===== src/rtl/riscv_icu_issue.sv =====
// riscv_icu_issue -- execute-stage sequencer for the multi-cycle mul/div
// lanes of the integer compute unit.
//
// Takes a decoded mul/div op from ID/EX and latches it with its operands.
// It then gives the compute unit a one-cycle start (ctrl enable bit) and
// holds stall high until the unit reports valid. The result is returned
// with a one-cycle done pulse.
//
// Optional feature (macro RISCV_ICU_DIVZERO_FAST_EN): a divide by zero is
// resolved locally from IDLE straight to DONE and never reaches the unit.
//
// Ports:
//   i_riscv_issue_clk / i_riscv_issue_rst    clock, async active-low reset
//   i_riscv_issue_valid                      EX holds a valid instruction
//   i_riscv_issue_mulctrl / _divctrl         {enable, op[2:0]} from decode
//   i_riscv_issue_funcsel                    output-mux select (00 mul, 01 div, 10 ALU)
//   i_riscv_issue_rs1data / _rs2data         operands
//   i_riscv_issue_flush                      kill the in-flight op
//   i_riscv_issue_icuvalid / _icuresult      compute unit result handshake
//   o_riscv_issue_mulctrl / _divctrl         control to compute unit
//   o_riscv_issue_funcsel                    output-mux select to compute unit
//   o_riscv_issue_alurs1data / _alurs2data   operands to compute unit
//   o_riscv_issue_stall                      freeze IF/ID/EX
//   o_riscv_issue_done                       one-cycle result-valid pulse
//   o_riscv_issue_result                     captured result
module riscv_icu_issue #(
    parameter int XLEN = 64
) (
    input  logic            i_riscv_issue_clk,
    input  logic            i_riscv_issue_rst,
    input  logic            i_riscv_issue_valid,
    input  logic [3:0]      i_riscv_issue_mulctrl,
    input  logic [3:0]      i_riscv_issue_divctrl,
    input  logic [1:0]      i_riscv_issue_funcsel,
    input  logic [XLEN-1:0] i_riscv_issue_rs1data,
    input  logic [XLEN-1:0] i_riscv_issue_rs2data,
    input  logic            i_riscv_issue_flush,
    input  logic            i_riscv_issue_icuvalid,
    input  logic [XLEN-1:0] i_riscv_issue_icuresult,
    output logic [3:0]      o_riscv_issue_mulctrl,
    output logic [3:0]      o_riscv_issue_divctrl,
    output logic [1:0]      o_riscv_issue_funcsel,
    output logic [XLEN-1:0] o_riscv_issue_alurs1data,
    output logic [XLEN-1:0] o_riscv_issue_alurs2data,
    output logic            o_riscv_issue_stall,
    output logic            o_riscv_issue_done,
    output logic [XLEN-1:0] o_riscv_issue_result
);

    typedef enum logic [2:0] {S_IDLE, S_LAUNCH, S_WAIT, S_DRAIN, S_DONE} state_t;

    state_t            state;
    logic [XLEN-1:0]   rs1_q, rs2_q, result_q;
    logic [3:0]        mul_q, div_q;
    logic [1:0]        func_q;

    logic              start, go;
    logic [3:0]        mul_in, div_in;
    logic              fast;
    logic [XLEN-1:0]   fast_result;

    assign start  = i_riscv_issue_valid & (i_riscv_issue_mulctrl[3] | i_riscv_issue_divctrl[3]);
    assign go     = start & ~i_riscv_issue_flush;
    // Only the enabled unit's control is latched; mul takes precedence if
    // decode ever raises both enables.
    assign mul_in = i_riscv_issue_mulctrl[3] ? i_riscv_issue_mulctrl : 4'b0;
    assign div_in = (i_riscv_issue_divctrl[3] & ~i_riscv_issue_mulctrl[3]) ? i_riscv_issue_divctrl : 4'b0;

`ifdef RISCV_ICU_DIVZERO_FAST_EN
    // Zero-divisor results follow the RISC-V rules: quotient all ones,
    // remainder equals the dividend (sign-extended 32-bit for W forms).
    logic div_w, div_rem, div_zero;
    assign div_w    = i_riscv_issue_divctrl[2];
    assign div_rem  = i_riscv_issue_divctrl[1];
    assign div_zero = div_w ? (i_riscv_issue_rs2data[31:0] == 32'b0)
                            : (i_riscv_issue_rs2data == '0);
    assign fast     = go & div_in[3] & div_zero;
    always_comb begin
        fast_result = '1;
        if (div_rem)
            fast_result = div_w ? {{(XLEN-32){i_riscv_issue_rs1data[31]}}, i_riscv_issue_rs1data[31:0]}
                                : i_riscv_issue_rs1data;
    end
`else
    assign fast        = 1'b0;
    assign fast_result = '0;
`endif

    always_ff @(posedge i_riscv_issue_clk or negedge i_riscv_issue_rst) begin
        if (!i_riscv_issue_rst) begin
            state    <= S_IDLE;
            rs1_q    <= '0;
            rs2_q    <= '0;
            result_q <= '0;
            mul_q    <= '0;
            div_q    <= '0;
            func_q   <= '0;
        end else begin
            case (state)
                S_IDLE: if (go) begin
                    rs1_q  <= i_riscv_issue_rs1data;
                    rs2_q  <= i_riscv_issue_rs2data;
                    mul_q  <= mul_in;
                    func_q <= i_riscv_issue_funcsel;
                    if (fast) begin
                        // Enable never reaches the unit for a locally resolved op.
                        div_q    <= '0;
                        result_q <= fast_result;
                        state    <= S_DONE;
                    end else begin
                        div_q <= div_in;
                        state <= S_LAUNCH;
                    end
                end
                S_LAUNCH, S_WAIT: begin
                    // A flush abandons the op, but the unit is still busy.
                    // DRAIN waits for it unless it finishes this same cycle.
                    if (i_riscv_issue_flush)
                        state <= i_riscv_issue_icuvalid ? S_IDLE : S_DRAIN;
                    else if (i_riscv_issue_icuvalid) begin
                        result_q <= i_riscv_issue_icuresult;
                        state    <= S_DONE;
                    end else
                        state <= S_WAIT;
                end
                S_DRAIN: if (i_riscv_issue_icuvalid) state <= S_IDLE;
                S_DONE:  state <= S_IDLE;
                default: state <= S_IDLE;
            endcase
        end
    end

    always_comb begin
        o_riscv_issue_mulctrl    = 4'b0;
        o_riscv_issue_divctrl    = 4'b0;
        o_riscv_issue_funcsel    = func_q;
        o_riscv_issue_alurs1data = rs1_q;
        o_riscv_issue_alurs2data = rs2_q;
        case (state)
            S_IDLE: begin
                o_riscv_issue_funcsel    = i_riscv_issue_funcsel;
                o_riscv_issue_alurs1data = i_riscv_issue_rs1data;
                o_riscv_issue_alurs2data = i_riscv_issue_rs2data;
            end
            S_LAUNCH: begin
                o_riscv_issue_mulctrl = mul_q;
                o_riscv_issue_divctrl = div_q;
            end
            S_WAIT, S_DRAIN: begin
                // The op code stays visible while the enable bit drops.
                o_riscv_issue_mulctrl = {1'b0, mul_q[2:0]};
                o_riscv_issue_divctrl = {1'b0, div_q[2:0]};
            end
            default: ;
        endcase
    end

    assign o_riscv_issue_stall  = ((state == S_IDLE) & go) | (state == S_LAUNCH) |
                                  (state == S_WAIT) | (state == S_DRAIN);
    assign o_riscv_issue_done   = (state == S_DONE);
    assign o_riscv_issue_result = result_q;

endmodule


===== config.mk =====
export PLATFORM = ihp-sg13g2
export DESIGN_NAME = riscv_icu_issue
export DESIGN_NICKNAME = d
export VERILOG_FILES = /design/src/rtl/riscv_icu_issue.sv
export SDC_FILE = /design/constraint.sdc
export NUM_CORES = 1
export LEC_CHECK = 0
export ABC_AREA = 0
export BUFFER_PORTS_ARGS = -buffer_cell sg13g2_buf_4
export CAP_MARGIN = 10
export CORE_UTILIZATION = 45
export CTS_CLUSTER_DIAMETER = 40
export DETAILED_ROUTE_END_ITERATION = 7
export GPL_ROUTABILITY_DRIVEN = 0
export HOLD_SLACK_MARGIN = 0.1
export PLACE_DENSITY = 0.83
export SYNTH_ARGS = -nofsm -noshare
export SYNTH_HDL_FRONTEND = slang
export SYNTH_SLANG_ARGS = --single-unit

===== constraint.sdc =====
create_clock -name i_riscv_issue_clk -period 1.3 [get_ports i_riscv_issue_clk]
set_input_delay 0.195 -clock i_riscv_issue_clk [delete_from_list [all_inputs] [get_ports i_riscv_issue_clk]]
set_output_delay 0.195 -clock i_riscv_issue_clk [all_outputs]
set_load 0.1 [all_outputs]

# == Word level (Yosys, flattened, before mapping) ==
# Cells that the tools add are included.
# W data, S select, Z words.
# word_totals
ff_bits,205
latch_bits,0
mem_bits_rw,0
romBits,0
inputBits,207
output_inout_bits,204
word_cells,42
n_memories,0
# op_classes
addsub,0
mul,0
div_mod_pow,0
order_cmp,0
n_eq_ne,6
n_shift,0
n_mux,13
bitwise_logic,10
n_reduce_logical,6
# ops
operator,n
$mux W64,2
$pmux W4 S2,2
$mux W3,4
$pmux W3 S3,1
$mux W4,2
$eq A3 B2 Y1 const B,2
$and A1 B1 Y1,4
$mux W2,2
$ne A2 B2 Y1 const B,2
$or A1 B1 Y1,4
$reduce_and A2 Y1,2
$reduce_or A2 Y1,2
$eq A3 B1 Y1 const B,1
$eq A3 B3 Y1 const B,1
$logic_not A3 Y1,1
$reduce_and A3 Y1,1
$not A1 Y1,2

# == Logic depth before layout (Yosys ltp) ==
# Gate-level depths: netlist of the first run.
# depth
word_depth,7
depth_mapped,8
ltp_nobuf,3

# == Least setup slack after synthesis of the first run ==
# OpenSTA, ideal clock, no wires.
# synth_path
path_kind,reg2out
from,register state[1]
to,output port o_riscv_issue_mulctrl[0]
t_arrival_ns,1.289
required_time_ns,1.105
setup_slack_ns,-0.184
stages_incl_launch_ff,4
n_path_buf,1
cell_sequence,dfrbpq_1 > buf_4 > nor2_1 > nor3_1
# synth_between
elab_chain_cells,3
elab_cells_between_ends,5
classes_between,3 x eq/ne; 1 x mux; 1 x reduce/logical
# synth_rtl
item,line_no,source
start: declaration,52,state_t state;
start signal: assignment,119,state <= i_riscv_issue_icuvalid ? S_IDLE : S_DRAIN;
$eq A3 B2 Y1,139,case (state)
$reduce_or A2 Y1,139,
$pmux W4 S2 *,139,
end: declaration,40,"output logic [3:0] o_riscv_issue_mulctrl,"
# Mark *: on every way between the ends. The rest lies on a longest branch, timed or not.

# == Worst setup path in the final report of the first run ==
# layout_path
from,register state[0]
to,output port o_riscv_issue_alurs2data[13]
# layout_between
elab_chain_cells,2
# layout_rtl
item,line_no,source
$logic_not A3 Y1,139,
$mux W64,139,
end: declaration,44,"output logic [XLEN-1:0] o_riscv_issue_alurs2data,"
# No other way between the ends.

==> flow_summary.yaml, run 1 <==
run_status:
  status: "finished, violations left"
  violations: "setup timing"
route:
  wl_metal3_mm: 22.7
  drt_iter0_drc: 500
  top_layer: "Metal4"
  vias: 8558
  routed-wl-metal4_mm: 2.63
  wl_metal2_mm: 33.8
  drc: 0
  totalWireLength_mm: 59.1
  dr.pass1.iters: 4
  viasPerCell: 6.13
  final_antenna_net_count: 0
  wire_per_inst_um: 42.4
sta:
  rsz0062_at_grt: "true"
  skew_ps: 2.91
  whs_ps: 128
  setup_viol: 136
  slew_headroom_pct: 89.7
  fin_crit_ps: 1550
  hold_viol_final: 0
  post-route-period-util_pct: 119
  fin_ws_ps: -247
  slew_violations: 0
  fmax_mhz: 646
  drv_fanout: 0
  worst_pin_slew_ps: 258
worst_setup_path:
  path_class: "reg2out"
  cp-startpoint: "state[0]"
  end_kind: "output pin"
  worstRegToRegCells: 7
  worstReg2RegEnd: "o_riscv_issue_result[3]"
  crit_end: "o_riscv_issue_alurs2data[13]"
  rr_startpoint: "state[1]"
  startpoint_type: "flip-flop"
  crit_required_ps: 1110
  rrSetupSlack_ps: -10
  critPathMaxFanout: 8
  arrival_ps: 1350
floorplan:
  ios: 411
  start_util_pct: 45.9
  die-area_um2: 53300
  dieWidth_um: 231
  die_y_um: 231
  coreArea_um2: 37700
  core.rowCount: 51
  n_tap_cell: 0
global_routing:
  grt_pass1_wl_mm: 84.1
  antenna_found_initial: 0
  first_global_vias: 9181
  grt_usage_pct: 14.1
  grt_overflow: 0
  grt_max_degree: 9
clocking:
  cts_buffers: 47
  clk_latency_ps: 300
  cts_buffer_depth: 3
  clkSinkCount: 205
  cts_tree: "done"
  cts_root_buf: "buf_8"
  htree_num_levels: 3
  clk_pin_slew_worst_paths_ps: 20
placed_design:
  io_buffer_count: 410
  dp_hpwl_mm: 34.0
yosys:
  syn_nets: 824
  synth.avg_cell_area_um2: 28.0
  ys_ff_latch: 205
  synth_warnings: 1
  synth_cells: 617
  syn_area_um2: 17300
  synth.distinct_cells: 23
  ys_seq_area_share_pct: 58.1
  synth_flop_cell: "dfrbpq_1"
worst_hold_path:
  hold_path_class: "in2reg"
final_layout:
  nets: 1574
  drive_gt1_share_pct: 41.2
  diodes: 0
  area_growth_syn_to_layout_pct: 83.7
flow_run:
  max-cap-violations: 0
power:
  p_leak_nw: 881
  total_power_mw: 40.6
  powerDensity_nw_per_um2: 1280
  ir_worst_vdd_mv: 19.8
==> metal layers <==
metal   track usage, %  vias to the layer above
Metal5               0                        -
Metal3            19.2                      269
Metal2            38.0                     4336
Metal1               -                     3953
Metal4            1.37                        0
==> metrics by stage <==
stage	area, um2	TNS, ps	cells	util, %	setup slack, ps
CTS	31200	-18030	1383	82.8	-177
floorplan	17300	-552	617	-	-184
global route	31700	-34720	1396	84.2	-345
detailed placement	23700	0	1102	62.9	21.4
finish	31700	-18810	1396	84.2	-247
global placement	23700	0	1102	62.9	45.7
==> cells by family after synthesis <==
logic type	Yosys count	synth area share, %
buf+inv	46	5.23
xor+xnor	1	0.0840
simple gates	29	1.59
mux	329	34.6
flops	205	58.1
compound gates	7	0.389
==> cell usage in the layout, fill, tap and decap left out <==
cell / Yosys / layout
dfrbpq_2: 0 / 2
or2_1: 1 / 1
and2_2: 0 / 1
nand2_2: 0 / 1
inv_2: 0 / 7
nand4_1: 3 / 3
buf_2: 16 / 19
mux2_2: 0 / 4
xor2_1: 1 / 1
inv_4: 0 / 5
o21ai_1: 4 / 4
a21o_1: 1 / 1
nand3_1: 2 / 2
dlygate4sd3_1: 0 / 195
dlygate4sd2_1: 0 / 1
and3_2: 0 / 1
nor3_2: 1 / 5
nor2b_1: 1 / 1
nand2_1: 2 / 1
dfrbpq_1: 205 / 203
a21oi_1: 2 / 1
buf_1: 1 / 59
nor2_1: 3 / 1
buf_4: 9 / 283
and2_1: 9 / 8
buf_8: 4 / 175
nor3_1: 5 / 1
buf_16: 11 / 68
nor2b_2: 1 / 1
nor2_2: 0 / 2
mux2_1: 329 / 325
inv_1: 5 / 13
a21oi_2: 0 / 1
==> sequential cells by signal (all words and copies together), names as in the netlist <==
signal,count
div_q,4
func_q,2
o_riscv_issue_result,64
rs1_q,64
state,3
rs2_q,64
mul_q,4
==> Yosys cell counts (2+ instances only) <==
master | number | area share [%]
buf_8 | 4 | 0.55
buf_2 | 16 | 0.84
mux2_1 | 329 | 35
and2_1 | 9 | 0.47
buf_4 | 9 | 0.76
nand3_1 | 2 | 0.11
dfrbpq_1 | 205 | 58
o21ai_1 | 4 | 0.21
buf_16 | 11 | 2.9
nor3_1 | 5 | 0.26
nand2_1 | 2 | 0.084
inv_1 | 5 | 0.16
nor2_1 | 3 | 0.13
nand4_1 | 3 | 0.19
a21oi_1 | 2 | 0.11
==> repair_timing <==
item / in CTS / in global routing
endpoints found under the hold margin: 196 / 0
endpoints found under the setup margin: 140 / 199
resized for setup: 186 / 44
setup buffers: 4 / 16
pin swaps: 1 / 5
hold buffers: 199 / 0
==> worst min path at each step <==
stage,slack (ps),start,cells after the start,to
2_1_floorplan,250,i_riscv_issue_icuvalid,1,state[1]
3_3_place_gp,300,mul_q[1],2,mul_q[1]
3_5_place_dp,310,mul_q[1],2,mul_q[1]
4_1_cts,100,i_riscv_issue_rs1data[41],2,rs1_q[41]
5_1_grt,100,i_riscv_issue_rs1data[15],2,rs1_q[15]
6_report,130,i_riscv_issue_rs1data[15],2,rs1_q[15]
==> critical path, stage by stage (launching register included) <==
cell      delay [ps]
dfrbpq_2         190
nor3_2           130
buf_2            120
buf_8             90
buf_16            80
buf_1            100
mux2_1           220
buf_8            130
==> final cells by class <==
cell class | count | area [um2]
Clock inverter | 20 | 149
Inverter | 5 | 27.2
Multi-Input combinational cell | 366 | 6380
Fill cell | 898 | 5940
Timing Repair Buffer | 742 | 12800
Clock buffer | 58 | 2350
Sequential cell | 205 | 10000
==> power breakdown <==
group	total (mW)	internal (mW)	switching (mW)
combinational	18.9	7.61	11.3
clock	8.35	5.82	2.53
sequential	13.3	12.1	1.19
No activity file was read; power rests on OpenSTA's default activity.
==> run 2, diff against run 1 <==
Clock period 1.3 ns to 1.9 ns, I/O delays scaled along.
==> run 2 against run 1 <==
  * The flow now finishes without violations
  * Die area is the same
  * Power fell by 38%
  * Sequential share of layout area up 7.2 points
  * Wire length down 31%
  * Sequential cell count did not move
  * Via count fell by 22%
  * Sequential power shrank 33%
  * Critical endpoint is now o_riscv_issue_alurs1data[13]
  * Largest cell class is now registers
  * Largest power group unchanged
==> flow_summary.yaml, run 2 (same netlist as run 1, synthesis figures left out) <==
route:
  viasPerCell: 5.68
  drt_iter0_drc: 263
  wl_metal3_mm: 18.9
  totalWireLength_mm: 40.5
  drc: 0
  routed-wl-metal4_um: 181
  wl_metal2_mm: 21.4
  vias: 6639
  dr.pass1.iters: 4
  final_antenna_net_count: 0
  wire_per_inst_um: 34.7
power:
  p_leak_nw: 1040
  total_power_mw: 25.4
  powerDensity_nw_per_um2: 981
  ir_worst_vdd_mv: 9.44
final_layout:
  area_growth_syn_to_layout_pct: 49.6
  final_cells: 1169
  drive_gt1_share_pct: 43.5
  stdcell_area_um2: 25800
  final_common_cell: "buf_4"
  utilization_pct: 68.6
  diodes: 0
  final_cell_mix: "buf_4 (413), mux2_1 (329), dfrbpq_1 (205)"
  nets: 1347
global_routing:
  grt_usage_pct: 9.96
  grt_max_degree: 9
  first_global_vias: 7450
  grt_pass1_wl_mm: 60.5
  grt_overflow: 0
  antenna_found_initial: 0
floorplan:
  ios: 411
  dieWidth_um: 231
  start_util_pct: 45.9
  core.rowCount: 51
  n_tap_cell: 0
  die-area_um2: 53300
  die_y_um: 231
  coreArea_um2: 37700
worst_setup_path:
  cp.buffers_inverters: 4
  arrival_ps: 1490
  critPathMaxFanout: 8
  startpoint_type: "flip-flop"
  crit_required_ps: 1620
  cp_slowest_cell: "buf_1"
  path_class: "reg2out"
  end_kind: "output pin"
  max_stage_delay_ps: 230
  cp_common_cell: "buf_2"
  cp_top_family: "buffers and inverters"
  path_cells: "nor3_2, buf_2, buf_2, buf_1, mux2_1, buf_4"
clocking:
  cts_buffers: 48
  clk_latency_ps: 300
  cts_tree: "done"
  clkSinkCount: 205
  cts_buffer_depth: 3
  htree_num_levels: 3
  cts_root_buf: "buf_8"
  hold_buffers: 0
  clk_pin_slew_worst_paths_ps: 20
worst_hold_path:
  hold_path_class: "in2reg"
placed_design:
  post-place-cells: 1088
  io_buffer_count: 410
  dp_hpwl_mm: 33.2
  dpl_cell_area_um2: 23200
  place_ws_ps: 318
sta:
  slew_headroom_pct: 88.2
  worst_pin_slew_ps: 296
  skew_ps: 9.31
  fin_ws_ps: 124
  fmax_mhz: 563
  fin_crit_ps: 1780
  slew_violations: 0
  hold_viol_final: 0
  whs_ps: 142
  fin_setup_tns_ps: 0
  drv_fanout: 0
  setup_viol: 0
  post-route-period-util_pct: 93.5
flow_run:
  max-cap-violations: 0
run_status:
  status: "completed"
run 2: cell types whose count changed in the layout (fill, tap and decap cells not counted), sizes merged:
cell         previous run  this run
buf                   604       580
inv                    25        18
dlygate4sd2             1         0
dlygate4sd3           195         0
run 2: path summary, 6_finish.rpt:
path,start,endpoint,slack (ps),depth (start not counted)
setup / recovery,state[0],o_riscv_issue_alurs1data[13],120,6
hold / removal,i_riscv_issue_icuvalid,state[1],140,2
setup reg to reg,state[0],rs1_q[19],410,7
hold reg to reg,mul_q[0],mul_q[0],310,2
max in group asynchronous,i_riscv_issue_rst,rs2_q[13],950,5
min in group asynchronous,i_riscv_issue_rst,o_riscv_issue_result[3],220,1
run 2: power by group:
group | switching, mW | internal (mW)
clock network | 1.63 | 4.27
logic | 7.00 | 3.51
registers | 0.634 | 8.31
total | 9.26 | 16.1
run 2: area by class of cell:
class,count,area [um2]
Clock buffer,66,2540
Clock inverter,13,102
Fill cell,1552,11800
Inverter,5,27.2
Multi-Input combinational cell,366,6330
Sequential cell,205,10000
Timing Repair Buffer,514,6800
run 2: layer usage:
metal,up-vias,global-route usage (%),part of all wire [%]
Metal4,0,0.0732,0.45
Metal3,30,16.4,47
Metal2,3129,24.2,53
Metal5,-,0,0
Metal1,3480,-,-
run 2: worst reg2reg max path: cells and delay by family (launching register included):
family	cells	stage delay, ps
buffers and inverters	4	660
DFF	1	220
muxes	1	210
and+or+nand+nor	2	280
run 2: timing repair:
action	in CTS	in global routing
setup endpoints to repair	8	75
pin swaps	0	1
resized for setup	1	4
setup buffers	0	2
